## src/rtl/ov5640_init_sequencer_pkg.sv

```systemverilog
// ov5640_init_sequencer_pkg: sequencer state encoding and OV5640 SCCB constants.
package ov5640_init_sequencer_pkg;
   typedef enum logic [3:0] {
      S_IDLE, S_PWR_WAIT, S_FETCH, S_LATCH, S_WRITE, S_WAIT_ACK, S_SETTLE, S_DONE, S_ERROR
   } state_t;
   localparam logic [7:0]  OV5640_DEV_ID = 8'h78;
   localparam logic [15:0] SWRST_REG     = 16'h3008;
   function automatic logic is_swrst(input logic [15:0] addr, input logic [7:0] data);
      return addr == SWRST_REG && data[7];
   endfunction
endpackage

```

## src/rtl/ov5640_init_sequencer_if.sv

```systemverilog
// ov5640_init_sequencer_if: ROM read port and SCCB write-request bus of the init sequencer.
interface ov5640_init_sequencer_if #(
   parameter int ADDR_WIDTH = 8,
   parameter int DATA_WIDTH = 24
);
   logic [ADDR_WIDTH-1:0] rom_addr;
   logic [DATA_WIDTH-1:0] rom_q;
   logic                  wr_req;
   logic [15:0]           wr_reg_addr;
   logic [7:0]            wr_reg_data;
   logic                  wr_done;
   logic                  wr_nack;
   modport master(output rom_addr, wr_req, wr_reg_addr, wr_reg_data, input rom_q, wr_done, wr_nack);
   modport slave(input rom_addr, wr_req, wr_reg_addr, wr_reg_data, output rom_q, wr_done, wr_nack);
endinterface

```

## src/rtl/ov5640_init_sequencer_delay.sv

```systemverilog
// ov5640_init_sequencer_delay: settle-delay counter, cleared on state entry, expires at limit-1.
module ov5640_init_sequencer_delay #(
   parameter int DLY_W = 21
) (
   input  logic             clk,
   input  logic             rst,
   input  logic             clr_i,
   input  logic             en_i,
   input  logic [DLY_W-1:0] limit_i,
   output logic             expired_o
);
   logic [DLY_W-1:0] cnt_q, cnt_d;
   always_comb cnt_d = clr_i ? '0 : en_i ? cnt_q + DLY_W'(1) : cnt_q;
   always_ff @(posedge clk or posedge rst)
      if (rst) cnt_q <= '0;
      else     cnt_q <= cnt_d;
   // a zero limit still costs the one cycle spent in the waiting state
   assign expired_o = (limit_i == '0) || (cnt_q == limit_i - DLY_W'(1));
endmodule

```

## src/rtl/ov5640_init_sequencer.sv

```systemverilog
// ov5640_init_sequencer: walks the OV5640 init ROM, issues one SCCB write per entry with
// power-up/soft-reset settle delays and NACK retries, then reports done or error.
module ov5640_init_sequencer
   import ov5640_init_sequencer_pkg::*;
#(
   parameter int ADDR_WIDTH = 8,
   parameter int DATA_WIDTH = 24,
   parameter int REG_NUM    = 252,
   parameter int PWRUP_DLY  = 1000000,
   parameter int SWRST_DLY  = 250000,
   parameter int MAX_RETRY  = 3,
   parameter int DLY_W      = 21
) (
   input  logic                  clk,
   input  logic                  rst,
   input  logic                  start_i,
   ov5640_init_sequencer_if.master bus,
   output logic                  init_busy_o,
   output logic                  init_done_o,
   output logic                  init_error_o,
   output logic [ADDR_WIDTH-1:0] err_index_o
);
   localparam int RW = $clog2(MAX_RETRY + 2);
   state_t                state_q, state_d;
   logic [ADDR_WIDTH-1:0] idx_q, idx_d, eidx_q, eidx_d;
   logic [RW-1:0]         retry_q, retry_d;
   logic [15:0]           raddr_q, raddr_d;
   logic [7:0]            rdata_q, rdata_d;
   logic                  req_q, req_d, advance, last, dly_exp;
   assign last = idx_q == ADDR_WIDTH'(REG_NUM - 1);
   ov5640_init_sequencer_delay #(.DLY_W(DLY_W)) u_dly (
      .clk       (clk),
      .rst       (rst),
      .clr_i     (state_d != state_q),
      .en_i      (state_q == S_PWR_WAIT || state_q == S_SETTLE),
      .limit_i   (state_q == S_SETTLE ? DLY_W'(SWRST_DLY) : DLY_W'(PWRUP_DLY)),
      .expired_o (dly_exp)
   );
   always_comb begin
      state_d = state_q;
      idx_d   = idx_q;
      eidx_d  = eidx_q;
      retry_d = retry_q;
      raddr_d = raddr_q;
      rdata_d = rdata_q;
      advance = 1'b0;
      case (state_q)
         S_IDLE, S_DONE, S_ERROR: if (start_i) begin
            state_d = S_PWR_WAIT;
            idx_d   = '0;
            eidx_d  = '0;
            retry_d = '0;
         end
         S_PWR_WAIT: if (dly_exp) state_d = S_FETCH;
         S_FETCH:    state_d = S_LATCH;
         S_LATCH: begin
            raddr_d = bus.rom_q[DATA_WIDTH-1 -: 16];
            rdata_d = bus.rom_q[7:0];
            state_d = S_WRITE;
         end
         S_WRITE:    state_d = S_WAIT_ACK;
         S_WAIT_ACK: if (bus.wr_done) begin
            if (!bus.wr_nack) begin
               if (is_swrst(raddr_q, rdata_q)) state_d = S_SETTLE;
               else advance = 1'b1;
            end else if (retry_q < RW'(MAX_RETRY)) begin
               retry_d = retry_q + RW'(1);
               state_d = S_WRITE;
            end else begin
               eidx_d  = idx_q;
               state_d = S_ERROR;
            end
         end
         S_SETTLE:   advance = dly_exp;
         default:    ;
      endcase
      // the last entry holds the index so it never wraps
      if (advance) begin
         retry_d = '0;
         idx_d   = last ? idx_q : idx_q + ADDR_WIDTH'(1);
         state_d = last ? S_DONE : S_FETCH;
      end
   end
   // a retry passes through WRITE with wr_req low so the SCCB master sees a fresh request
   assign req_d = state_d == S_WAIT_ACK || (state_d == S_WRITE && state_q == S_LATCH);
   always_ff @(posedge clk or posedge rst)
      if (rst) begin
         state_q <= S_IDLE;
         idx_q   <= '0;
         eidx_q  <= '0;
         retry_q <= '0;
         raddr_q <= '0;
         rdata_q <= '0;
         req_q   <= 1'b0;
      end else begin
         state_q <= state_d;
         idx_q   <= idx_d;
         eidx_q  <= eidx_d;
         retry_q <= retry_d;
         raddr_q <= raddr_d;
         rdata_q <= rdata_d;
         req_q   <= req_d;
      end
   assign bus.rom_addr    = idx_q;
   assign bus.wr_req      = req_q;
   assign bus.wr_reg_addr = raddr_q;
   assign bus.wr_reg_data = rdata_q;
   assign init_busy_o     = !(state_q == S_IDLE || state_q == S_DONE || state_q == S_ERROR);
   assign init_done_o     = state_q == S_DONE;
   assign init_error_o    = state_q == S_ERROR;
   assign err_index_o     = eidx_q;
endmodule
```

## src/flat_wrapper.sv

```systemverilog
// flat-port wrapper written by rule: the top's interface ports become plain ports
module ov5640_init_sequencer_flat import ov5640_init_sequencer_pkg::*;
#(
   parameter int ADDR_WIDTH = 8,
   parameter int DATA_WIDTH = 24,
   parameter int REG_NUM    = 252,
   parameter int PWRUP_DLY  = 1000000,
   parameter int SWRST_DLY  = 250000,
   parameter int MAX_RETRY  = 3,
   parameter int DLY_W      = 21
)
  (clk, rst, start_i, init_busy_o, init_done_o, init_error_o, err_index_o, bus_rom_addr, bus_wr_req, bus_wr_reg_addr, bus_wr_reg_data, bus_rom_q, bus_wr_done, bus_wr_nack);
  ov5640_init_sequencer_if #(.ADDR_WIDTH(ADDR_WIDTH), .DATA_WIDTH(DATA_WIDTH)) bus_i ();
  input  logic clk;
  input  logic rst;
  input  logic start_i;
  output logic init_busy_o;
  output logic init_done_o;
  output logic init_error_o;
  output logic [ADDR_WIDTH-1:0] err_index_o;
  output wire logic [$bits(bus_i.rom_addr)-1:0] bus_rom_addr;
  output wire logic [$bits(bus_i.wr_req)-1:0] bus_wr_req;
  output wire logic [$bits(bus_i.wr_reg_addr)-1:0] bus_wr_reg_addr;
  output wire logic [$bits(bus_i.wr_reg_data)-1:0] bus_wr_reg_data;
  input wire logic [$bits(bus_i.rom_q)-1:0] bus_rom_q;
  input wire logic [$bits(bus_i.wr_done)-1:0] bus_wr_done;
  input wire logic [$bits(bus_i.wr_nack)-1:0] bus_wr_nack;
  assign bus_rom_addr = bus_i.rom_addr;
  assign bus_wr_req = bus_i.wr_req;
  assign bus_wr_reg_addr = bus_i.wr_reg_addr;
  assign bus_wr_reg_data = bus_i.wr_reg_data;
  assign bus_i.rom_q = bus_rom_q;
  assign bus_i.wr_done = bus_wr_done;
  assign bus_i.wr_nack = bus_wr_nack;
  ov5640_init_sequencer #(.ADDR_WIDTH(ADDR_WIDTH), .DATA_WIDTH(DATA_WIDTH), .REG_NUM(REG_NUM), .PWRUP_DLY(PWRUP_DLY), .SWRST_DLY(SWRST_DLY), .MAX_RETRY(MAX_RETRY), .DLY_W(DLY_W)) u_core (.clk(clk), .rst(rst), .start_i(start_i), .bus(bus_i), .init_busy_o(init_busy_o), .init_done_o(init_done_o), .init_error_o(init_error_o), .err_index_o(err_index_o));
endmodule
```

## config.mk

```make
export PLATFORM = ihp-sg13g2
export DESIGN_NAME = ov5640_init_sequencer_flat
export DESIGN_NICKNAME = d
export VERILOG_FILES = /design/src/rtl/ov5640_init_sequencer_pkg.sv /design/src/rtl/ov5640_init_sequencer_if.sv /design/src/rtl/ov5640_init_sequencer_delay.sv /design/src/rtl/ov5640_init_sequencer.sv /design/src/flat_wrapper.sv
export SDC_FILE = /design/constraint.sdc
export NUM_CORES = 1
export LEC_CHECK = 0
export BUFFER_PORTS_ARGS = -buffer_cell sg13g2_buf_4
export CAP_MARGIN = 25
export CORE_UTILIZATION = 50
export CTS_BUF_LIST = sg13g2_buf_8
export CTS_CLUSTER_DIAMETER = 200
export CTS_CLUSTER_SIZE = 6
export DETAILED_ROUTE_END_ITERATION = 10
export PLACE_DENSITY = 0.75
export SLEW_MARGIN = 20
export SYNTH_ARGS = -nofsm -noshare
export SYNTH_HDL_FRONTEND = slang
export SYNTH_SLANG_ARGS = --single-unit
```

## constraint.sdc

```tcl
create_clock -name clk -period 4.45 [get_ports clk]
set_input_delay 0 -clock clk [delete_from_list [all_inputs] [get_ports clk]]
set_output_delay 0 -clock clk [all_outputs]
set_load 0.05 [all_outputs]
```

## ihp-sg13g2_excerpts/config.mk

```make
# Some lines of ihp-sg13g2/config.mk
# A value set with ?= is a default, which the design's own settings replace.
export DONT_USE_CELLS += \
sg13g2_lgcp_1 \
sg13g2_sighold \
sg13g2_slgcp_1 \
sg13g2_dfrbp_2
export IO_PLACER_V ?= Metal2
export IO_PLACER_H ?= Metal3
export CORE_MARGIN ?= 17.5
export PLACE_DENSITY ?= 0.65
export MIN_ROUTING_LAYER    ?= Metal2
export MAX_ROUTING_LAYER    ?= Metal5
```

## ihp-sg13g2_excerpts/tech.lef

```lef
# Some lines of ihp-sg13g2/lef/sg13g2_tech.lef
LAYER Metal2
  TYPE ROUTING ;
  DIRECTION VERTICAL ;
  PITCH 0.48 ;
  WIDTH 0.20 ;
END Metal2
LAYER Metal3
  TYPE ROUTING ;
  DIRECTION HORIZONTAL ;
  PITCH 0.42 ;
  WIDTH 0.20 ;
END Metal3
LAYER Metal4
  TYPE ROUTING ;
  DIRECTION VERTICAL ;
  PITCH 0.48 ;
  WIDTH 0.20 ;
END Metal4
LAYER Metal5
  TYPE ROUTING ;
  DIRECTION HORIZONTAL ;
  PITCH 0.42 ;
  WIDTH 0.20 ;
END Metal5
# Some lines of ihp-sg13g2/lef/sg13g2_stdcell.lef
SITE CoreSite
  CLASS CORE ;
  SIZE 0.48 BY 3.78 ;
END CoreSite
```

## ihp-sg13g2_excerpts/setRC.tcl

```tcl
# Some lines of ihp-sg13g2/setRC.tcl
# Resistance in kohm and capacitance in pF, per um of wire. Final timing uses extracted values instead.
set_layer_rc -layer Metal2 -resistance 2.53519E-03 -capacitance 1.69121E-04
set_layer_rc -layer Metal3 -resistance 1.54329E-03 -capacitance 1.82832E-04
set_layer_rc -layer Metal4 -resistance 6.31424E-04 -capacitance 1.66454E-04
set_layer_rc -layer Metal5 -resistance 6.84051E-04 -capacitance 8.57431E-05
set_wire_rc -signal -resistance 2.07259E-03 -capacitance 1.73072E-04
set_wire_rc -clock -resistance 2.48603E-03 -capacitance 1.44812E-04
```

## ihp-sg13g2_excerpts/cells.lib

```liberty
/* Parts of the Liberty data used for synthesis and timing (excerpt, values as in the source). It
   holds, for a selection of cell families, the type with the most instances after synthesis of run
   1. Some cells of the worst setup path after synthesis of run 1 are included. Some of that path's
   arcs have their delay table, in full. The other tables are samples, cut to their first index
   points. Everything else is left out. */
/* ihp-sg13g2/lib/sg13g2_stdcell_typ_1p20V_25C.lib */
library (sg13g2_stdcell_typ_1p20V_25C) {
  delay_model : table_lookup;
  capacitive_load_unit (1,pf);
  leakage_power_unit : "1pW";
  time_unit : "1ns";
  voltage_unit : "1V";
  nom_temperature : 25;
  nom_voltage : 1.2;
  operating_conditions (sg13g2_stdcell_typ_1p20V_25C) {
    process : 1;
    temperature : 25;
    voltage : 1.2;
  }
  lu_table_template (TIMING_DELAY_7x7ds1) {
    variable_1 : input_net_transition;
    variable_2 : total_output_net_capacitance;
  }
  power_lut_template (passive_POWER_7x1ds1) {
    variable_1 : input_transition_time;
  }
  cell (sg13g2_buf_1) {
    area : 7.2576;
    pin (X) {
      direction : "output";
      function : "A";
      timing () {
        related_pin : "A";
        timing_sense : positive_unate;
        timing_type : combinational;
        cell_rise (TIMING_DELAY_7x7ds1) {
          index_1 ("0.0186, 0.0966, 0.174, 0.3294, 0.6408, 1.263, 2.5074");
          index_2 ("0.001, 0.0234, 0.039, 0.0648, 0.108, 0.18, 0.3");
          values ( \
            "0.0497009, 0.115315, 0.158891, 0.230819, 0.350969, 0.551218, 0.884669", \
            "0.0829743, 0.149228, 0.192875, 0.26469, 0.385024, 0.585176, 0.91895", \
            "0.103788, 0.170779, 0.214343, 0.286279, 0.406452, 0.606907, 0.940268", \
            "0.132908, 0.202704, 0.246186, 0.317797, 0.437829, 0.63809, 0.971759", \
            "0.172056, 0.249008, 0.292117, 0.363637, 0.483223, 0.683356, 1.01661", \
            "0.224761, 0.315172, 0.358203, 0.429152, 0.5489, 0.747993, 1.08054", \
            "0.295565, 0.406667, 0.45348, 0.525325, 0.64542, 0.845755, 1.1786" \
          );
        }
      }
    }
    pin (A) {
      direction : "input";
      capacitance : 0.00226339;
      rise_capacitance : 0.00229273;
      fall_capacitance : 0.00223405;
    }
  }
  cell (sg13g2_dfrbpq_1) {
    area : 48.9888;
    cell_leakage_power : 510.516;
    pin (Q) {
      direction : "output";
      function : "IQ";
    }
    pin (CLK) {
      direction : "input";
      capacitance : 0.00276968;
      rise_capacitance : 0.00296935;
      fall_capacitance : 0.00253673;
      internal_power () {
        rise_power (passive_POWER_7x1ds1) {
          index_1 ("0.0186, 0.0966");
          values ( \
            "0.0110468, 0.0106605" \
          );
        }
      }
    }
    pin (D) {
      direction : "input";
      capacitance : 0.00141962;
      rise_capacitance : 0.00140953;
      fall_capacitance : 0.00142972;
    }
    pin (RESET_B) {
      direction : "input";
      capacitance : 0.00508666;
      rise_capacitance : 0.00509659;
      fall_capacitance : 0.00507838;
    }
    ff (IQ,IQN) {
      clear : "RESET_B'";
      clocked_on : "CLK";
      next_state : "D";
    }
  }
  cell (sg13g2_mux2_1) {
    area : 18.144;
    cell_leakage_power : 246.339;
    pin (X) {
      direction : "output";
      function : "(!S*A0)+(S*A1)";
    }
    pin (A0) {
      direction : "input";
      capacitance : 0.00278055;
      rise_capacitance : 0.00282301;
      fall_capacitance : 0.00273808;
    }
    pin (A1) {
      direction : "input";
      capacitance : 0.00288461;
      rise_capacitance : 0.0029269;
      fall_capacitance : 0.00284232;
    }
    pin (S) {
      direction : "input";
      capacitance : 0.00505031;
      rise_capacitance : 0.00509659;
      fall_capacitance : 0.00500403;
    }
  }
  cell (sg13g2_nand2_1) {
    area : 7.2576;
    cell_leakage_power : 81.2456;
    pin (Y) {
      direction : "output";
      function : "!(A*B)";
      timing () {
        related_pin : "B";
        timing_sense : negative_unate;
        timing_type : combinational;
        cell_fall (TIMING_DELAY_7x7ds1) {
          index_1 ("0.0186, 0.0966, 0.174, 0.3294, 0.6408, 1.263, 2.5074");
          index_2 ("0.001, 0.0234, 0.039, 0.0648, 0.108, 0.18, 0.3");
          values ( \
            "0.0350609, 0.128175, 0.191859, 0.297118, 0.473446, 0.766725, 1.25585", \
            "0.0596944, 0.16506, 0.229528, 0.335047, 0.5114, 0.805367, 1.2942", \
            "0.0739712, 0.196359, 0.264002, 0.370969, 0.547623, 0.84148, 1.33094", \
            "0.0923331, 0.247586, 0.323694, 0.43819, 0.618674, 0.913244, 1.40263", \
            "0.116725, 0.327295, 0.421046, 0.55329, 0.750662, 1.05624, 1.54838", \
            "0.151386, 0.445147, 0.56843, 0.735453, 0.970356, 1.31214, 1.83084", \
            "0.202186, 0.606791, 0.781096, 1.00635, 1.30755, 1.72415, 2.31785" \
          );
        }
      }
    }
    pin (A) {
      direction : "input";
      capacitance : 0.00288593;
      rise_capacitance : 0.00292764;
      fall_capacitance : 0.00284422;
    }
    pin (B) {
      direction : "input";
      capacitance : 0.00297812;
      rise_capacitance : 0.00309603;
      fall_capacitance : 0.0028602;
    }
  }
  cell (sg13g2_nor2_1) {
    area : 7.2576;
    pin (Y) {
      direction : "output";
      function : "!(A+B)";
      timing () {
        related_pin : "B";
        timing_sense : negative_unate;
        timing_type : combinational;
        cell_rise (TIMING_DELAY_7x7ds1) {
          index_1 ("0.0186, 0.0966, 0.174, 0.3294, 0.6408, 1.263, 2.5074");
          index_2 ("0.001, 0.0234, 0.039, 0.0648, 0.108, 0.18, 0.3");
          values ( \
            "0.0354437, 0.167884, 0.257977, 0.406183, 0.654438, 1.06774, 1.75696", \
            "0.0583183, 0.203188, 0.293381, 0.442158, 0.690831, 1.10461, 1.79402", \
            "0.0706742, 0.236449, 0.327929, 0.476635, 0.725244, 1.14, 1.82824", \
            "0.0875366, 0.294866, 0.395804, 0.54924, 0.798443, 1.21217, 1.90141", \
            "0.110238, 0.382659, 0.507416, 0.682432, 0.944948, 1.36212, 2.05097", \
            "0.139966, 0.503209, 0.664244, 0.885028, 1.19355, 1.64636, 2.34522", \
            "0.178398, 0.659607, 0.878351, 1.16965, 1.5666, 2.11326, 2.89652" \
          );
        }
      }
    }
    pin (A) {
      direction : "input";
      capacitance : 0.00304068;
      rise_capacitance : 0.00301218;
      fall_capacitance : 0.00306918;
    }
    pin (B) {
      direction : "input";
      capacitance : 0.00291906;
      rise_capacitance : 0.00299277;
      fall_capacitance : 0.00284534;
    }
  }
  cell (sg13g2_nor3_1) {
    area : 9.072;
    cell_leakage_power : 95.0841;
    pin (Y) {
      direction : "output";
      function : "!(A+B+C)";
    }
    pin (A) {
      direction : "input";
      capacitance : 0.00301098;
      rise_capacitance : 0.00297013;
      fall_capacitance : 0.00305182;
    }
    pin (B) {
      direction : "input";
      capacitance : 0.00302226;
      rise_capacitance : 0.00301265;
      fall_capacitance : 0.00303188;
    }
    pin (C) {
      direction : "input";
      capacitance : 0.00289876;
      rise_capacitance : 0.00297618;
      fall_capacitance : 0.00282134;
    }
  }
}
```

# == Yosys cells after proc, flatten, opt, wreduce, memory -nomap -nowiden ==
# Index checks and enable logic that the tools add are counted.
# classes
add_sub_neg,4
n_lt_le_gt_ge,1
n_eq_ne,23
muxes,30
reduce_logical,19
# op_table
cell,n
8-bit two-way mux,7
21-bit two-way mux,2
4-bit two-way mux,7
4-bit by 3-bit == test with 1-bit output (second input constant),6
4-bit case mux with 6 select lines,1
21-bit by 1-bit adder with 21-bit output (second input constant),1
21-bit == test,1
21-bit logical NOT,1
21-bit by 1-bit subtractor with 21-bit output (second input constant),1
20-bit two-way mux,1
3-bit two-way mux,6
16-bit by 14-bit == test with 1-bit output (second input constant),1
8-bit case mux with 2 select lines,1
2-bit inequality test (second input constant),5
5-bit AND reduction,2
3-bit by 2-bit inequality test with 1-bit output (second input constant),3
8-bit by 1-bit adder with 8-bit output (second input constant),1
4-bit by 2-bit == test with 1-bit output (second input constant),2
8-bit == test (second input constant),1
2-bit nonzero test,4
3-bit case mux with 2 select lines,1
1-bit logical OR,5
4-bit by 1-bit == test with 1-bit output (second input constant),1
4-bit == test (second input constant),1
12 further kinds,15
# totals
regBits,69
out_inout_bits,44
wordCells,85

# == Depth between registers and ports, before layout ==
# Gate-level depths: netlist of run 1.
# depth
word_depth,11
depth_mapped,10
mapped_depth_nobuf,7

# == Modules after synthesis ==
# A second synthesis of run 1 with hierarchy kept.
# unflattened
hier_cells,437
area_unflattened_um2,7402.6
# by_module_without_submodules
module,n_inst,cells_each,area_per_inst_um2
ov5640_init_sequencer,1,227,4327.3
ov5640_init_sequencer_delay,1,210,3075.3

# == Least setup slack after synthesis of run 1 ==
# Ideal clock, no wire load.
# synth_timing
path_type,register -> register
startpoint,register u_core.state_q[2]
endpoint,"register u_core.eidx_q[0], in the netlist u_core.err_index_o[0]"
setup_time_ns,0.128
arrival_time_ns,1.643
required_ns,4.322
setup_slack_ns,2.679
path_stages_with_launch,9
period_less_slack_ns,1.771
cell_sequence,dfrbpq_1 > nor2b_1 > and3_1 > nor2_1 > nor2b_1 > nor2_1 > buf_1 > nand2_1 > o21ai_1
# synth_via
elab_chain_cells,4
# synth_lines
element,line,source
"start, declared",ov5640_init_sequencer.sv:24,"state_t state_q, state_d;"
"start signal, assigned",ov5640_init_sequencer.sv:96,state_q <= state_d;
4-bit by 3-bit == test with 1-bit output (*),--,
net init_done_o,flat_wrapper.sv:18,output logic init_done_o;
3-bit OR reduction (*),ov5640_init_sequencer.sv:47,case (state_q)
2-bit inequality test (no line) or 2-bit nonzero test (tied branches),--,
5-bit AND reduction (no line),--,
"end signal, assigned",ov5640_init_sequencer.sv:98,eidx_q <= eidx_d;
"end, declared",ov5640_init_sequencer.sv:25,"logic [ADDR_WIDTH-1:0] idx_q, idx_d, eidx_q, eidx_d;"
# Mark *: on every way through the listed nets, which the timed path passes. The rest lies on a longest branch.
# A chain may end at the register's enable or synchronous reset.

# == Final worst setup path of run 1 ==
# layout_timing
startpoint,register u_core.u_dly.cnt_q[0]
endpoint,register u_core.u_dly.cnt_q[13]
# layout_via
elab_chain_cells,7
# layout_lines
element,line,source
"start, declared",ov5640_init_sequencer_delay.sv:12,"logic [DLY_W-1:0] cnt_q, cnt_d;"
"start signal, assigned",ov5640_init_sequencer_delay.sv:16,else cnt_q <= cnt_d;
21-bit == test,ov5640_init_sequencer_delay.sv:18,assign expired_o = (limit_i == '0) || (cnt_q == limit_i - DLY_W'(1));
1-bit logical OR,ov5640_init_sequencer_delay.sv:18,
4-bit two-way mux,ov5640_init_sequencer.sv:54,S_PWR_WAIT: if (dly_exp) state_d = S_FETCH;
4-bit case mux with 6 select lines,ov5640_init_sequencer.sv:47,
4-bit two-way mux,ov5640_init_sequencer.sv:78,if (advance) begin
4-bit inequality test,ov5640_init_sequencer.sv:34,".clr_i (state_d != state_q),"
21-bit two-way mux or 2-bit nonzero test (tied branches),--,
# Parallel ways exist; a longest one is shown, timed or not. The select of a mux whose other input is x is not followed.

# == Use of the excerpt's cells after synthesis of run 1 ==
# synth_cell_usage
cell_type,n,total_area_um2
dfrbpq_1,69,3380.2
nand2_1,29,210.5
mux2_1,24,435.5
nor3_1,22,199.6
nor2_1,20,145.2
buf_1,11,79.8
other types (22),171,1777.8
total,346,6228.5

# == Worst setup path after synthesis of run 1, arc by arc ==
# Ideal clock, no wire load.
# synth_launch
path_type,register -> register
launch_clock_arrival_ns,0.0000
# synth_path_arcs
cell_type,pins,edges,in_slew_ns,load_cap_pF,cell_delay_ns,t_out_ns
dfrbpq_1,CLK -> Q,rise -> fall,0.0000,0.0167,0.1838,0.1838
nor2b_1,B_N -> Y,fall -> fall,0.0595,0.0218,0.1272,0.3110
and3_1,C -> X,fall -> fall,0.0820,0.0589,0.2398,0.5507
nor2_1,B -> Y,fall -> rise,0.1873,0.0530,0.4146,0.9654
nor2b_1,A -> Y,rise -> fall,0.4500,0.0123,0.1558,1.1212
nor2_1,A -> Y,fall -> rise,0.1199,0.0209,0.1961,1.3173
buf_1,A -> X,rise -> rise,0.1912,0.0339,0.2036,1.5209
nand2_1,B -> Y,rise -> fall,0.1469,0.0031,0.0800,1.6009
o21ai_1,B1 -> Y,fall -> rise,0.0641,0.0014,0.0417,1.6426
# synth_path_end
arrival_time_ns,1.6426
required_ns,4.3215
setup_slack_ns,2.6789

==> results of run 1 <==
-- what timing repair did --
action / CTS / global route
hold buffers: 24 / 0
endpoints found under the setup margin: 0 / 0
endpoints found under the hold margin: 24 / 0
-- final timing paths --
path                                                    from                                     end  slack [ns]  cells after the start
setup / recovery           u_core.u_dly.cnt_q[0]$_DFFE_PP0P_      u_core.u_dly.cnt_q[13]$_DFFE_PP0P_        2.14                      8
hold / removal                                           rst  u_core.bus.wr_reg_addr[14]$_DFFE_PP0P_        0.05                      2
setup reg to reg           u_core.u_dly.cnt_q[0]$_DFFE_PP0P_      u_core.u_dly.cnt_q[13]$_DFFE_PP0P_        2.14                      8
hold reg to reg            u_core.err_index_o[0]$_DFFE_PP0P_       u_core.err_index_o[0]$_DFFE_PP0P_        0.28                      2
max in group asynchronous                                rst       u_core.err_index_o[5]$_DFFE_PP0P_        3.67                      5
min in group clk                                     start_i             u_core.state_q[3]$_DFF_PP0_        0.06                      3
-- cell usage in the layout (no fill, tap or decap), types with 5 or more instances in the layout --
cell type             count
sg13g2_buf_4             72
sg13g2_nor2b_1           10
sg13g2_and2_1            10
sg13g2_buf_8             17
sg13g2_nor3_1            22
sg13g2_nor2_1            20
sg13g2_buf_1             23
sg13g2_o21ai_1           21
sg13g2_nand3_1           21
sg13g2_xor2_1             6
sg13g2_nand2b_1           9
sg13g2_a22oi_1            8
sg13g2_xnor2_1           19
sg13g2_nand2_1           29
sg13g2_dlygate4sd3_1     24
sg13g2_nand4_1            9
sg13g2_a21oi_1            5
sg13g2_mux2_1            24
sg13g2_or2_1              6
sg13g2_nor4_1             8
sg13g2_inv_1             26
sg13g2_dfrbpq_1          69
-- power by group through the flow --
stage | Clock [µW] | Sequential (µW) | Combinational [µW]
2_1_floorplan | 0 | 1380 | 319
3_3_place_gp | 0 | 1170 | 799
3_5_place_dp | 0 | 1180 | 809
4_1_cts | 465 | 1170 | 825
5_1_grt | 492 | 1190 | 878
6_report | 457 | 1170 | 822
-- flip-flops by register name (all words and copies together) (netlist names) --
| name | cells |
|---|---|
| u_core.bus.rom_addr | 8 |
| u_core.bus.wr_reg_addr | 16 |
| u_core.bus.wr_reg_data | 8 |
| u_core.bus.wr_req | 1 |
| u_core.err_index_o | 8 |
| u_core.retry_q | 3 |
| u_core.state_q | 4 |
| u_core.u_dly.cnt_q | 21 |
-- through the flow --
stage	worst slack, ns	cells
after floorplan	2.68	346
after global placement	2.19	427
after global routing	1.93	479
final	2.14	479
after detailed placement	2.14	427
after CTS	2.13	479
-- per-layer routing --
metal / vias to the layer above / routed length (µm) / track usage, %
Metal2: 1286 / 6960 / 22.3
Metal5: - / 2 / 0
Metal1: 1525 / - / -
Metal3: 55 / 5060 / 11.6
Metal4: 4 / 246 / 0.0861
-- cell families after synthesis --
family                 Yosys count  synth area share [%]
XOR/XNOR                        25                  5.83
multiplexers                    24                  6.99
buffers and inverters           29                  3.03
AO/OA/AOI/OAI                   39                  6.26
AND/OR/NAND/NOR                160                  23.6
flip-flops                      69                  54.3
-- cell type report --
| cell class | instances | area [µm²] |
|---|---|---|
| flip-flops and latches | 69 | 3380 |
| clock buffers | 17 | 401 |
| repair buffers | 119 | 1600 |
| clock inverters | 11 | 59.9 |
| fillers | 556 | 3970 |
| inverters | 15 | 81.6 |
| multi-input cells | 248 | 2660 |
==> impl.org, run 1 <==
** Power and ir drop
- LEAKAGE :: 0.313 µW
- In this run the power density over the cells is 299 mW/mm².
- Total design power :: 2450 µW
- The share of total power dissipated in the clock network is 18.7%.
- Per report_power, the sequential group accounts for 47.7% of the total.
- P_sw :: 751 µW
- Net switching is 30.7% of the power.
- Worst voltage drop across the vdd grid :: 0.00327 V
- Part of the total power dissipated in combinational logic :: 33.6%
- The internal portion of the total power is 1700 µW.

** Critical path
- Worst EP required :: 4.55 ns
- Chain of cells forming the critical path :: nand4_1 -> or4_1 -> nor4_2 -> a22oi_1 -> and2_1 -> a221oi_1 -> buf_1 -> nor3_1
- Among cell families on the critical path, the largest total delay comes from simple AND/OR/NAND/NOR gates.
- Startpoint-to-endpoint class of the critical path :: reg2reg
- The worst setup path is captured at a register.
- Arrival time at the worst endpoint :: 2.41 ns
- STA classifies the critical path startpoint as a register.
- Buffers plus inverters on the worst setup path :: 1
- The largest single stage delay on the critical path is 0.46 ns.
- Cell type of the slowest stage on the worst timing path :: sg13g2_a221oi_1
- In this run the worst path has a maximum fanout of 8.

** Clock network
- The clock drives 69 sinks.
- Clk pin slew, worst setup/hold paths :: 0.03 ns
- Clock root buffer :: sg13g2_buf_8
- In this run the deepest clock path goes through 2 buffers.
- After clock tree synthesis, the setup repair step added 0 buffers.
- Clock H-tree levels :: 4
- In this run, post-CTS repair resized a total of 0 instances.
- CTS Buf Count :: 17
- TritonCTS built the clock tree.
- Worst-Skew Late Latency :: 0.22 ns

** Synth
- The synthesized netlist contains 28 unique library cells.
- Post-synthesis instance area :: 0.00623 mm²
- Post-synthesis cell count :: 346
- A synthesized cell averages 18.0 µm².
- In the synthesized netlist the dominant register cell turns out to be sg13g2_dfrbpq_1.
- Counting flops and latches in the post-synthesis netlist gives 69.
- Ranking of synthesized cells by instance count :: sg13g2_dfrbpq_1 (69), sg13g2_nand2_1 (29), sg13g2_mux2_1 (24)
- For this run, the number of Yosys warnings is 1.
- In this run the biggest area consumer among cell types represents 54.3% of the synthesized area.
- Register area share after synthesis :: 54.3%
- By instance count, the leading cell after synthesis is sg13g2_dfrbpq_1.
- Largest cells by area after synthesis :: sg13g2_dfrbpq_1 (54%), sg13g2_mux2_1 (7.0%), sg13g2_xnor2_1 (4.4%)
- Summed over all instances, the cell type with the most area after synthesis is sg13g2_dfrbpq_1.
- Synthesis produced a netlist with a net count of 375.

** Floorplanning
- The die is 147 µm tall.
- The core region is 0.0122 mm².
- The floorplan has 29 rows.
- Initial Util :: 51.2%
- Boundary pin count :: 73
- The die covers 0.0215 mm².
- Die boundary width :: 147 µm
- Tap Count :: 0

** Detailed routing
- Antenna-violating nets left :: 0
- The detailed router finished its first iteration with 174 violations.
- Count of TritonRoute iterations in the first routing pass :: 4
- Vias per inst :: 5.99
- Total via count in the routed design :: 2,870
- Routed length per placed instance :: 25.6 µm
- DRC violations left :: 0
- Wires add up to 12,300 µm.

** STA
- Endpoints failing setup :: 0
- Period minus WS final :: 2.31 ns
- In the final timing run, aggregate negative setup slack is 0 ns.
- In the finished design, the share of the clock period the worst path needs comes to 51.9%.
- Relative max-transition margin :: 78.0%
- The number of hold violations in the final report is 0.
- Final hold analysis gives a worst-case slack of 0.0477 ns.
- Slew of the pin with the lowest slew margin :: 0.552 ns
- For this run, the top clock speed supported by timing is 0.433 GHz.
- Worst clock skew :: 0.00608 ns
- Pins over their fanout limit :: 1
- Setup repair after global routing left no endpoint under its margin.
- Max Transition Viols Final :: 0

** Hold path
- Min-delay worst type :: in2async

** Status
- Violated checks :: fanout limit
- The run finished, with violations left.

** Place
- Final estimated routing congestion in global placement :: 0.568
- DP HPWL :: 9220 µm
- Input and output buffers added on the ports amount to 72.
- Placement-stage cell area :: 0.00733 mm²

** Final layout
- In the final layout, the share of cells above drive strength 1 is 18.8%.
- Post-layout instance area :: 0.00819 mm²
- Cells fill 67.4% of the core in the end.
- Fin nets :: 499
- Area delta synth->final :: 31.4%
- The number of antenna diodes in the final layout is 0.

** GRT
- Overall overflow remaining after global route :: 0
- Overall routing resource usage :: 8.15%
- The via count of the first global-routing pass came to 2,912.
- The first global-routing pass estimated 19,800 µm of wire.
- Initial antenna violation count :: 0
- Entering global routing, the biggest net connects 17 pins.

** Run
- Number of maximum-capacitance violations :: 0
No activity file was read; power rests on OpenSTA's default activity.
==> run 2, diff against run 1 <==
- PLACE_DENSITY: 0.75 -> 0.78
- clock period: 4.45 -> 1.88 ns (I/O delays scaled with it)
==> impl.org, run 2 (synthesis results as in run 1) <==
** STA
- Setup slack after layout :: 0.158 ns (was 2.14 ns)
- Setup repair after global routing missed its margin: false (unchanged).
- Worst Hold Slack :: 0.0597 ns (was 0.0477 ns)
- Period minus WS final :: 1.72 ns (was 2.31 ns)
- The fmax was 0.581 GHz (was 0.433 GHz).
- Endpoints failing setup :: 0 (unchanged)
- The final clock skew was 0.00967 ns (was 0.00608 ns).
- Summed negative setup slack over all endpoints :: 0 ns (unchanged)
- Relative max-transition margin :: 83.7% (was 78.0%)
- The max-fanout violation count came to 1 (unchanged).
- Hold Fails Final Rpt :: 0 (unchanged)
- The final max-slew violation count came to 0 (unchanged).
- The fraction of the cycle the final worst path needs came to 91.6% (was 51.9%).
- Slew of the pin with the lowest slew margin :: 0.410 ns (was 0.552 ns)

** GRT
- Overall overflow remaining after global route :: 0 (unchanged)
- The via count of the first global-routing pass was 3,036 (was 2,912).
- Overall routing resource usage :: 8.49% (was 8.15%)
- Maximum number of pins on one net before global-route repair :: 17 (unchanged)
- The initial antenna violation count was 0 (unchanged).
- Wire length of the first global-routing pass :: 20,300 µm (was 19,800 µm)

** Detailed routing
- DRC violations left :: 0 (unchanged)
- Routed length per placed instance :: 25.9 µm (was 25.6 µm)
- The number of optimization iterations in the first detailed-route pass is 4 (unchanged).
- The final wirelength came to 12,800 µm (was 12,300 µm).
- Vias per inst :: 6.00 (was 5.99)
- The starting DRC count in detailed routing was 191 (was 174).
- The total vias in the final route was 2,969 (was 2,870).
- Antenna-violating nets left :: 0 (unchanged)

** Final layout
- The share of final-layout standard cells stronger than drive strength 1 was 19.0% (was 18.8%).
- Area used by multi-input combinational logic :: 0.00266 mm² (unchanged)
- The number of flip-flops under the largest register name came to 21 (unchanged).
- The most flop-heavy register is u_core.u_dly.cnt_q (unchanged).
- The number of fillers in the final layout is 541 (was 556).
- The signed area change from the synthesized netlist to the final layout came to 33.5% (was 31.4%).
- The total area of sequential cells was 0.00338 mm² (unchanged).
- Fin nets :: 515 (was 499)
- Commonest non-fill, non-tap cells in the layout: sg13g2_buf_4 (73), sg13g2_dfrbpq_1 (69), sg13g2_buf_1 (35) (was sg13g2_buf_4 (72), sg13g2_dfrbpq_1 (69), sg13g2_nand2_1 (29)).
- The final instance count without filler cells is 495 (was 479).
- The final antenna diode count was 0 (unchanged).
- The commonest non-fill, non-tap cell in the layout was sg13g2_buf_4 (unchanged).

** Place
- Setup slack after placement :: -0.0526 ns (was 2.14 ns)
- DP HPWL :: 9350 µm (was 9220 µm)
- The number of placed instances, taps included is 438 (was 427).
- Final estimated routing congestion in global placement :: 0.554 (was 0.568)
- The number of I/O port buffers came to 72 (unchanged).

** Floorplanning
- Boundary pin count :: 73 (unchanged)
- Full die area :: 0.0215 mm² (unchanged)
- The initial standard-cell utilization of the core was 51.2% (unchanged).
- The height of the die came to 147 µm (unchanged).
- Tap Count :: 0 (unchanged)
- Core box area :: 0.0122 mm² (unchanged)
- Die boundary width :: 147 µm (unchanged)
- Total number of placement rows :: 29 (unchanged)

** Clock network
- The maximum number of buffers from clock root to sink is 2 (unchanged).
- The clock-pin transition on the worst setup and hold timing paths is 0.03 ns (about the same).
- Post-cts sizing count :: 0 (unchanged)
- Worst-Skew Late Latency :: 0.23 ns (was 0.22 ns)
- Clock sinks :: 69 (unchanged)
- Clock tree from TritonCTS :: built (unchanged)
- Clock root buffer :: sg13g2_buf_8 (unchanged)
- The number of buffers created by CTS came to 17 (unchanged).
- The CTS H-tree depth came to 4 (unchanged).

** Critical path
- The kind of critical path is reg2reg (unchanged).
- The largest fanout on the critical path was 8 (unchanged).
- Arrival time at the worst endpoint :: 1.81 ns (was 2.41 ns)
- The endpoint required time on the critical path came to 1.97 ns (was 4.55 ns).
- The type of origin of the critical path is a register (unchanged).
- The worst reg2reg path depth came to 8 (unchanged).
- The endpoint kind of the worst setup timing path was a register (unchanged).

** Status
- Violated checks :: fanout limit (unchanged)
- Status :: finished, violations left (unchanged)

** Power and ir drop
- The clock network fraction of total power came to 18.6% (was 18.7%).
- Net Sw Frac :: 30.9% (was 30.7%)
- Worst voltage drop across the vdd grid :: 0.00949 V (was 0.00327 V)
- The cell area power density was 707 mW/mm² (was 299 mW/mm²).
- The leakage power of the design was 0.307 µW (was 0.313 µW).
- Part of the total power dissipated in combinational logic :: 34.2% (was 33.6%)
- Cell internal power dissipation :: 4060 µW (was 1700 µW)
- The part of the power in registers came to 47.2% (was 47.7%).
- P_sw :: 1820 µW (was 751 µW)

** Hold path
- Cell depth of the worst hold path :: 3
- Min-delay worst type :: in2reg (was in2async)

** Run
- The number of maximum-capacitance constraint violations is 0 (unchanged).
## run 2: cell types whose count changed in the layout (fill, tap and decap cells not counted)
cell,before,now
sg13g2_buf_1,23,35
sg13g2_buf_2,0,3
sg13g2_buf_4,72,73
## run 2: per-stage QoR
step	power, µW	cell area [µm²]	utilization [%]
finish	5880	8320	68.4
global route	6140	8320	68.4
CTS	5880	8290	68.2
detailed placement	4750	7420	61.0
global placement	4700	7420	61.0
floorplan	4030	6230	-
## run 2: power groups by stage
stage / Sequential [µW] / Combinational (µW) / Clock (µW)
5_1_grt: 2810 / 2140 / 1180
2_1_floorplan: 3270 / 756 / 0
4_1_cts: 2770 / 2000 / 1110
3_5_place_dp: 2780 / 1970 / 0
6_report: 2770 / 2010 / 1100
3_3_place_gp: 2770 / 1930 / 0
## run 2: path summary, 6_finish.rpt
path / slack (ns) / startpoint / endpoint
worst min-delay path: 0.06 / start_i / u_core.state_q[3]$_DFF_PP0_
max in group asynchronous: 1.17 / rst / u_core.err_index_o[3]$_DFFE_PP0P_
worst min register to register: 0.28 / u_core.err_index_o[2]$_DFFE_PP0P_ / u_core.err_index_o[2]$_DFFE_PP0P_
min in group asynchronous: 0.17 / rst / u_core.u_dly.cnt_q[7]$_DFFE_PP0P_
worst max-delay path: 0.16 / u_core.bus.rom_addr[4]$_DFFE_PP0P_ / u_core.u_dly.cnt_q[3]$_DFFE_PP0P_
worst max register to register: 0.16 / u_core.bus.rom_addr[4]$_DFFE_PP0P_ / u_core.u_dly.cnt_q[3]$_DFFE_PP0P_
## run 2: area by class of cell
cell class,instances,share of cell area (%)
clock inverters,11,0.720
repair buffers,135,20.8
flip-flops and latches,69,40.7
clock buffers,17,4.82
inverters,15,0.982
multi-input cells,248,32.0
## run 2: metal layers
layer	track usage (%)	up-vias	wire length, µm
Metal2	23.2	1351	7150
Metal3	12.1	57	5300
Metal4	0.0215	0	374
Metal5	0	-	0
Metal1	-	1561	-
## run 2: worst max-delay path, cell delays in order, from the launching register on
cell             delay [ns]
sg13g2_dfrbpq_1        0.25
sg13g2_nand3_1         0.16
sg13g2_or4_1           0.31
sg13g2_nor2b_1         0.12
sg13g2_a221oi_1        0.14
sg13g2_nand3b_1        0.12
sg13g2_nand2_1         0.17
sg13g2_buf_1           0.19
sg13g2_nor3_1          0.13
## run 2: timing repair
action,in CTS,in global routing
hold endpoints to repair,24,0
pin swaps,1,2
endpoints found under the setup margin,21,24
hold buffers,24,0
setup buffers,2,3
==> run 3, diff against run 2 <==
- BUFFER_PORTS_ARGS: -buffer_cell sg13g2_buf_4 -> default
- DONT_BUFFER_PORTS: default -> 1
- PLACE_DENSITY: 0.78 -> 0.71
==> impl.org, run 3 (synthesis results as in run 1) <==
** Critical path
- The largest fanout on the critical path came to 8 (unchanged).
- Kind of start point of the critical path :: register (unchanged)
- The arrival time of the worst setup path is 1.82 ns (was 1.81 ns).
- The endpoint required time on the critical path came to 1.96 ns (was 1.97 ns).
- Critical Path End Type :: register (unchanged)
- Startpoint-to-endpoint class of the critical path :: reg2reg (unchanged)

** STA
- The max-fanout violation count was 1 (unchanged).
- The number of hold violations in the final report was 0 (unchanged).
- Endpoints failing setup :: 0 (unchanged)
- Worst clock skew :: 0.00411 ns (was 0.00967 ns)
- Final period utilization :: 92.5% (was 91.6%)
- The final max-slew violation count is 0 (unchanged).
- Worst Hold Slack :: 0.0463 ns (was 0.0597 ns)
- Summed negative setup slack over all endpoints :: 0 ns (unchanged)
- Relative max-transition margin :: 86.2% (was 83.7%)
- The slew at the pin with the worst max-slew slack is 0.346 ns (was 0.410 ns).
- Setup repair after global routing missed its margin: true (was false).
- Period minus WS final :: 1.74 ns (was 1.72 ns)
- Maximum achievable frequency :: 0.575 GHz (was 0.581 GHz)
- Setup slack after layout :: 0.141 ns (was 0.158 ns)

** Clock network
- CTS Buf Count :: 17 (unchanged)
- Worst-Skew Late Latency :: 0.23 ns (about the same)
- The TritonCTS clock tree is built (unchanged).
- The maximum number of buffers from clock root to sink is 2 (unchanged).
- The sink count of the clock tree came to 69 (unchanged).
- Clk pin slew, worst setup/hold paths :: 0.03 ns (about the same)
- The library cell used as clock root buffer is sg13g2_buf_8 (unchanged).
- The CTS H-tree depth was 4 (unchanged).

** Status
- Violated checks :: fanout limit (unchanged)
- Status: finished, violations left (unchanged).

** GRT
- The pin count of the biggest net entering global routing came to 17 (unchanged).
- The routing usage on Metal4 is 0.108% (was 0.0215%).
- The total overflow reported by the global router came to 0 (unchanged).
- Most Crowded Layer GR :: Metal2 (unchanged)
- Metal2 usage :: 20.0% (was 23.2%)
- The initial antenna violation count is 0 (unchanged).
- Overall routing resource usage :: 7.97% (was 8.49%)
- Metal3 usage in global routing :: 12.7% (was 12.1%)
- Wire length of the first global-routing pass :: 19,000 µm (was 20,300 µm)
- Via count of the first global-routing pass :: 2,914 (was 3,036)

** Final layout
- The share of final-layout standard cells stronger than drive strength 1 is 5.32% (was 19.0%).
- The total area of sequential cells was 0.00338 mm² (unchanged).
- Post-layout instance area :: 0.00753 mm² (was 0.00832 mm²)
- Number of filler instances in the final layout :: 593 (was 541)
- The number of flip-flops under the largest register name came to 21 (unchanged).
- Commonest non-fill, non-tap cells in the layout :: sg13g2_dfrbpq_1 (69), sg13g2_buf_1 (57), sg13g2_dlygate4sd3_1 (29) (was sg13g2_buf_4 (73), sg13g2_dfrbpq_1 (69), sg13g2_buf_1 (35))
- The commonest non-fill, non-tap cell in the layout was sg13g2_dfrbpq_1 (was sg13g2_buf_4).
- The final antenna diode count is 0 (unchanged).
- Fin nets :: 471 (was 515)
- The most flop-heavy register is u_core.u_dly.cnt_q (unchanged).
- Area delta synth->final :: 20.9% (was 33.5%)
- Area used by multi-input combinational logic :: 0.00266 mm² (about the same)

** Detailed routing
- The final wirelength was 11,800 µm (was 12,800 µm).
- Count of TritonRoute iterations in the first routing pass :: 4 (unchanged)
- Violation count after the first detailed-routing iteration :: 166 (was 191)
- The number of antenna-violating nets in the routed design came to 0 (unchanged).
- Vias per inst :: 6.18 (was 6.00)
- The wire length per cell was 26.2 µm (was 25.9 µm).
- DRC violations left :: 0 (unchanged)
- Total via count in the routed design :: 2,789 (was 2,969)

** Power and ir drop
- The overall power consumption came to 5510 µW (was 5880 µW).
- The leakage power of the design is 0.339 µW (was 0.307 µW).
- Ratio of total power to cell area :: 732 mW/mm² (was 707 mW/mm²)
- The maximum resistive drop on vdd came to 0.00663 V (was 0.00949 V).

** Floorplanning
- Die Height :: 147 µm (unchanged)
- Initial Util :: 51.2% (unchanged)
- Die boundary width :: 147 µm (unchanged)
- Total number of placement rows :: 29 (unchanged)
- The total number of tap cells was 0 (unchanged).
- The number of top-level pins came to 73 (unchanged).
- The area inside the core boundary is 0.0122 mm² (unchanged).
- The area enclosed by the die boundary is 0.0215 mm² (unchanged).

** Place
- The final weighted congestion of routability-driven global placement came to 0.557 (was 0.554).
- Placement-stage cell area :: 0.00657 mm² (was 0.00742 mm²)
- Setup slack after placement :: 0.119 ns (was -0.0526 ns)
- IO Port Bufs :: 0 (was 72)
- The half-perimeter wire length after placement is 8690 µm (was 9350 µm).

** Run
- Number of maximum-capacitance violations :: 0 (unchanged)

** Hold path
- Min-delay worst type :: in2reg (unchanged)
run 3: changes by cell type in the layout (fill, tap and decap cells not counted), sizes merged:
cell | before | now
buf | 128 | 79
dlygate4sd3 | 24 | 29
run 3: where the power goes:
group          switching, µW  internal (µW)
Clock                    402            674
Sequential               395           2560
Combinational            946            531
run 3: path summary, 6_finish.rpt:
kind / slack (ns) / cells past startpoint / to / start
worst max-delay path: 0.14 / 10 / u_core.u_dly.cnt_q[20]$_DFFE_PP0P_ / u_core.u_dly.cnt_q[1]$_DFFE_PP0P_
worst min-delay path: 0.05 / 2 / u_core.retry_q[2]$_DFFE_PP0P_ / start_i
worst max register to register: 0.14 / 10 / u_core.u_dly.cnt_q[20]$_DFFE_PP0P_ / u_core.u_dly.cnt_q[1]$_DFFE_PP0P_
worst min register to register: 0.29 / 1 / u_core.retry_q[2]$_DFFE_PP0P_ / u_core.retry_q[2]$_DFFE_PP0P_
max in group asynchronous: 0.90 / 5 / u_core.err_index_o[2]$_DFFE_PP0P_ / rst
min in group asynchronous: 0.33 / 2 / u_core.bus.wr_reg_data[1]$_DFFE_PP0P_ / rst
run 3: area by class of cell:
cell class / instances / share of cell area [%]
Clock buffer: 17 / 5.33
Timing Repair Buffer: 91 / 12.5
Inverter: 15 / 1.08
Multi-Input combinational cell: 248 / 35.4
Clock inverter: 11 / 0.795
Sequential cell: 69 / 44.9
run 3: per-stage QoR:
stage / util, % / std cells
4_1_cts: 61.7 / 449
3_3_place_gp: 54.0 / 392
6_report: 61.9 / 451
2_1_floorplan: - / 346
3_5_place_dp: 54.0 / 392
5_1_grt: 61.9 / 451
run 3: timing repair:
| item | 4_1_cts | 5_1_grt |
|---|---|---|
| setup endpoints to repair | 0 | 16 |
| setup buffers | 0 | 2 |
| hold buffers | 29 | 0 |
| resized for setup | 0 | 3 |
| hold endpoints to repair | 32 | 0 |
run 3: critical path: stages, from the launching register on:
cell	delay, ns
sg13g2_dfrbpq_1	0.21
sg13g2_nand4_1	0.19
sg13g2_or4_1	0.26
sg13g2_nor4_2	0.19
sg13g2_buf_1	0.15
sg13g2_inv_1	0.06
sg13g2_nand3_1	0.04
sg13g2_a221oi_1	0.07
sg13g2_buf_1	0.15
sg13g2_buf_2	0.15
sg13g2_nor3_1	0.13
run 3: layer usage:
layer | wire, µm | part of all wire (%) | up-vias
Metal1 | - | - | 1470
Metal5 | 4 | 0.034 | -
Metal4 | 300 | 2.5 | 3
Metal3 | 5240 | 44 | 51
Metal2 | 6260 | 53 | 1265
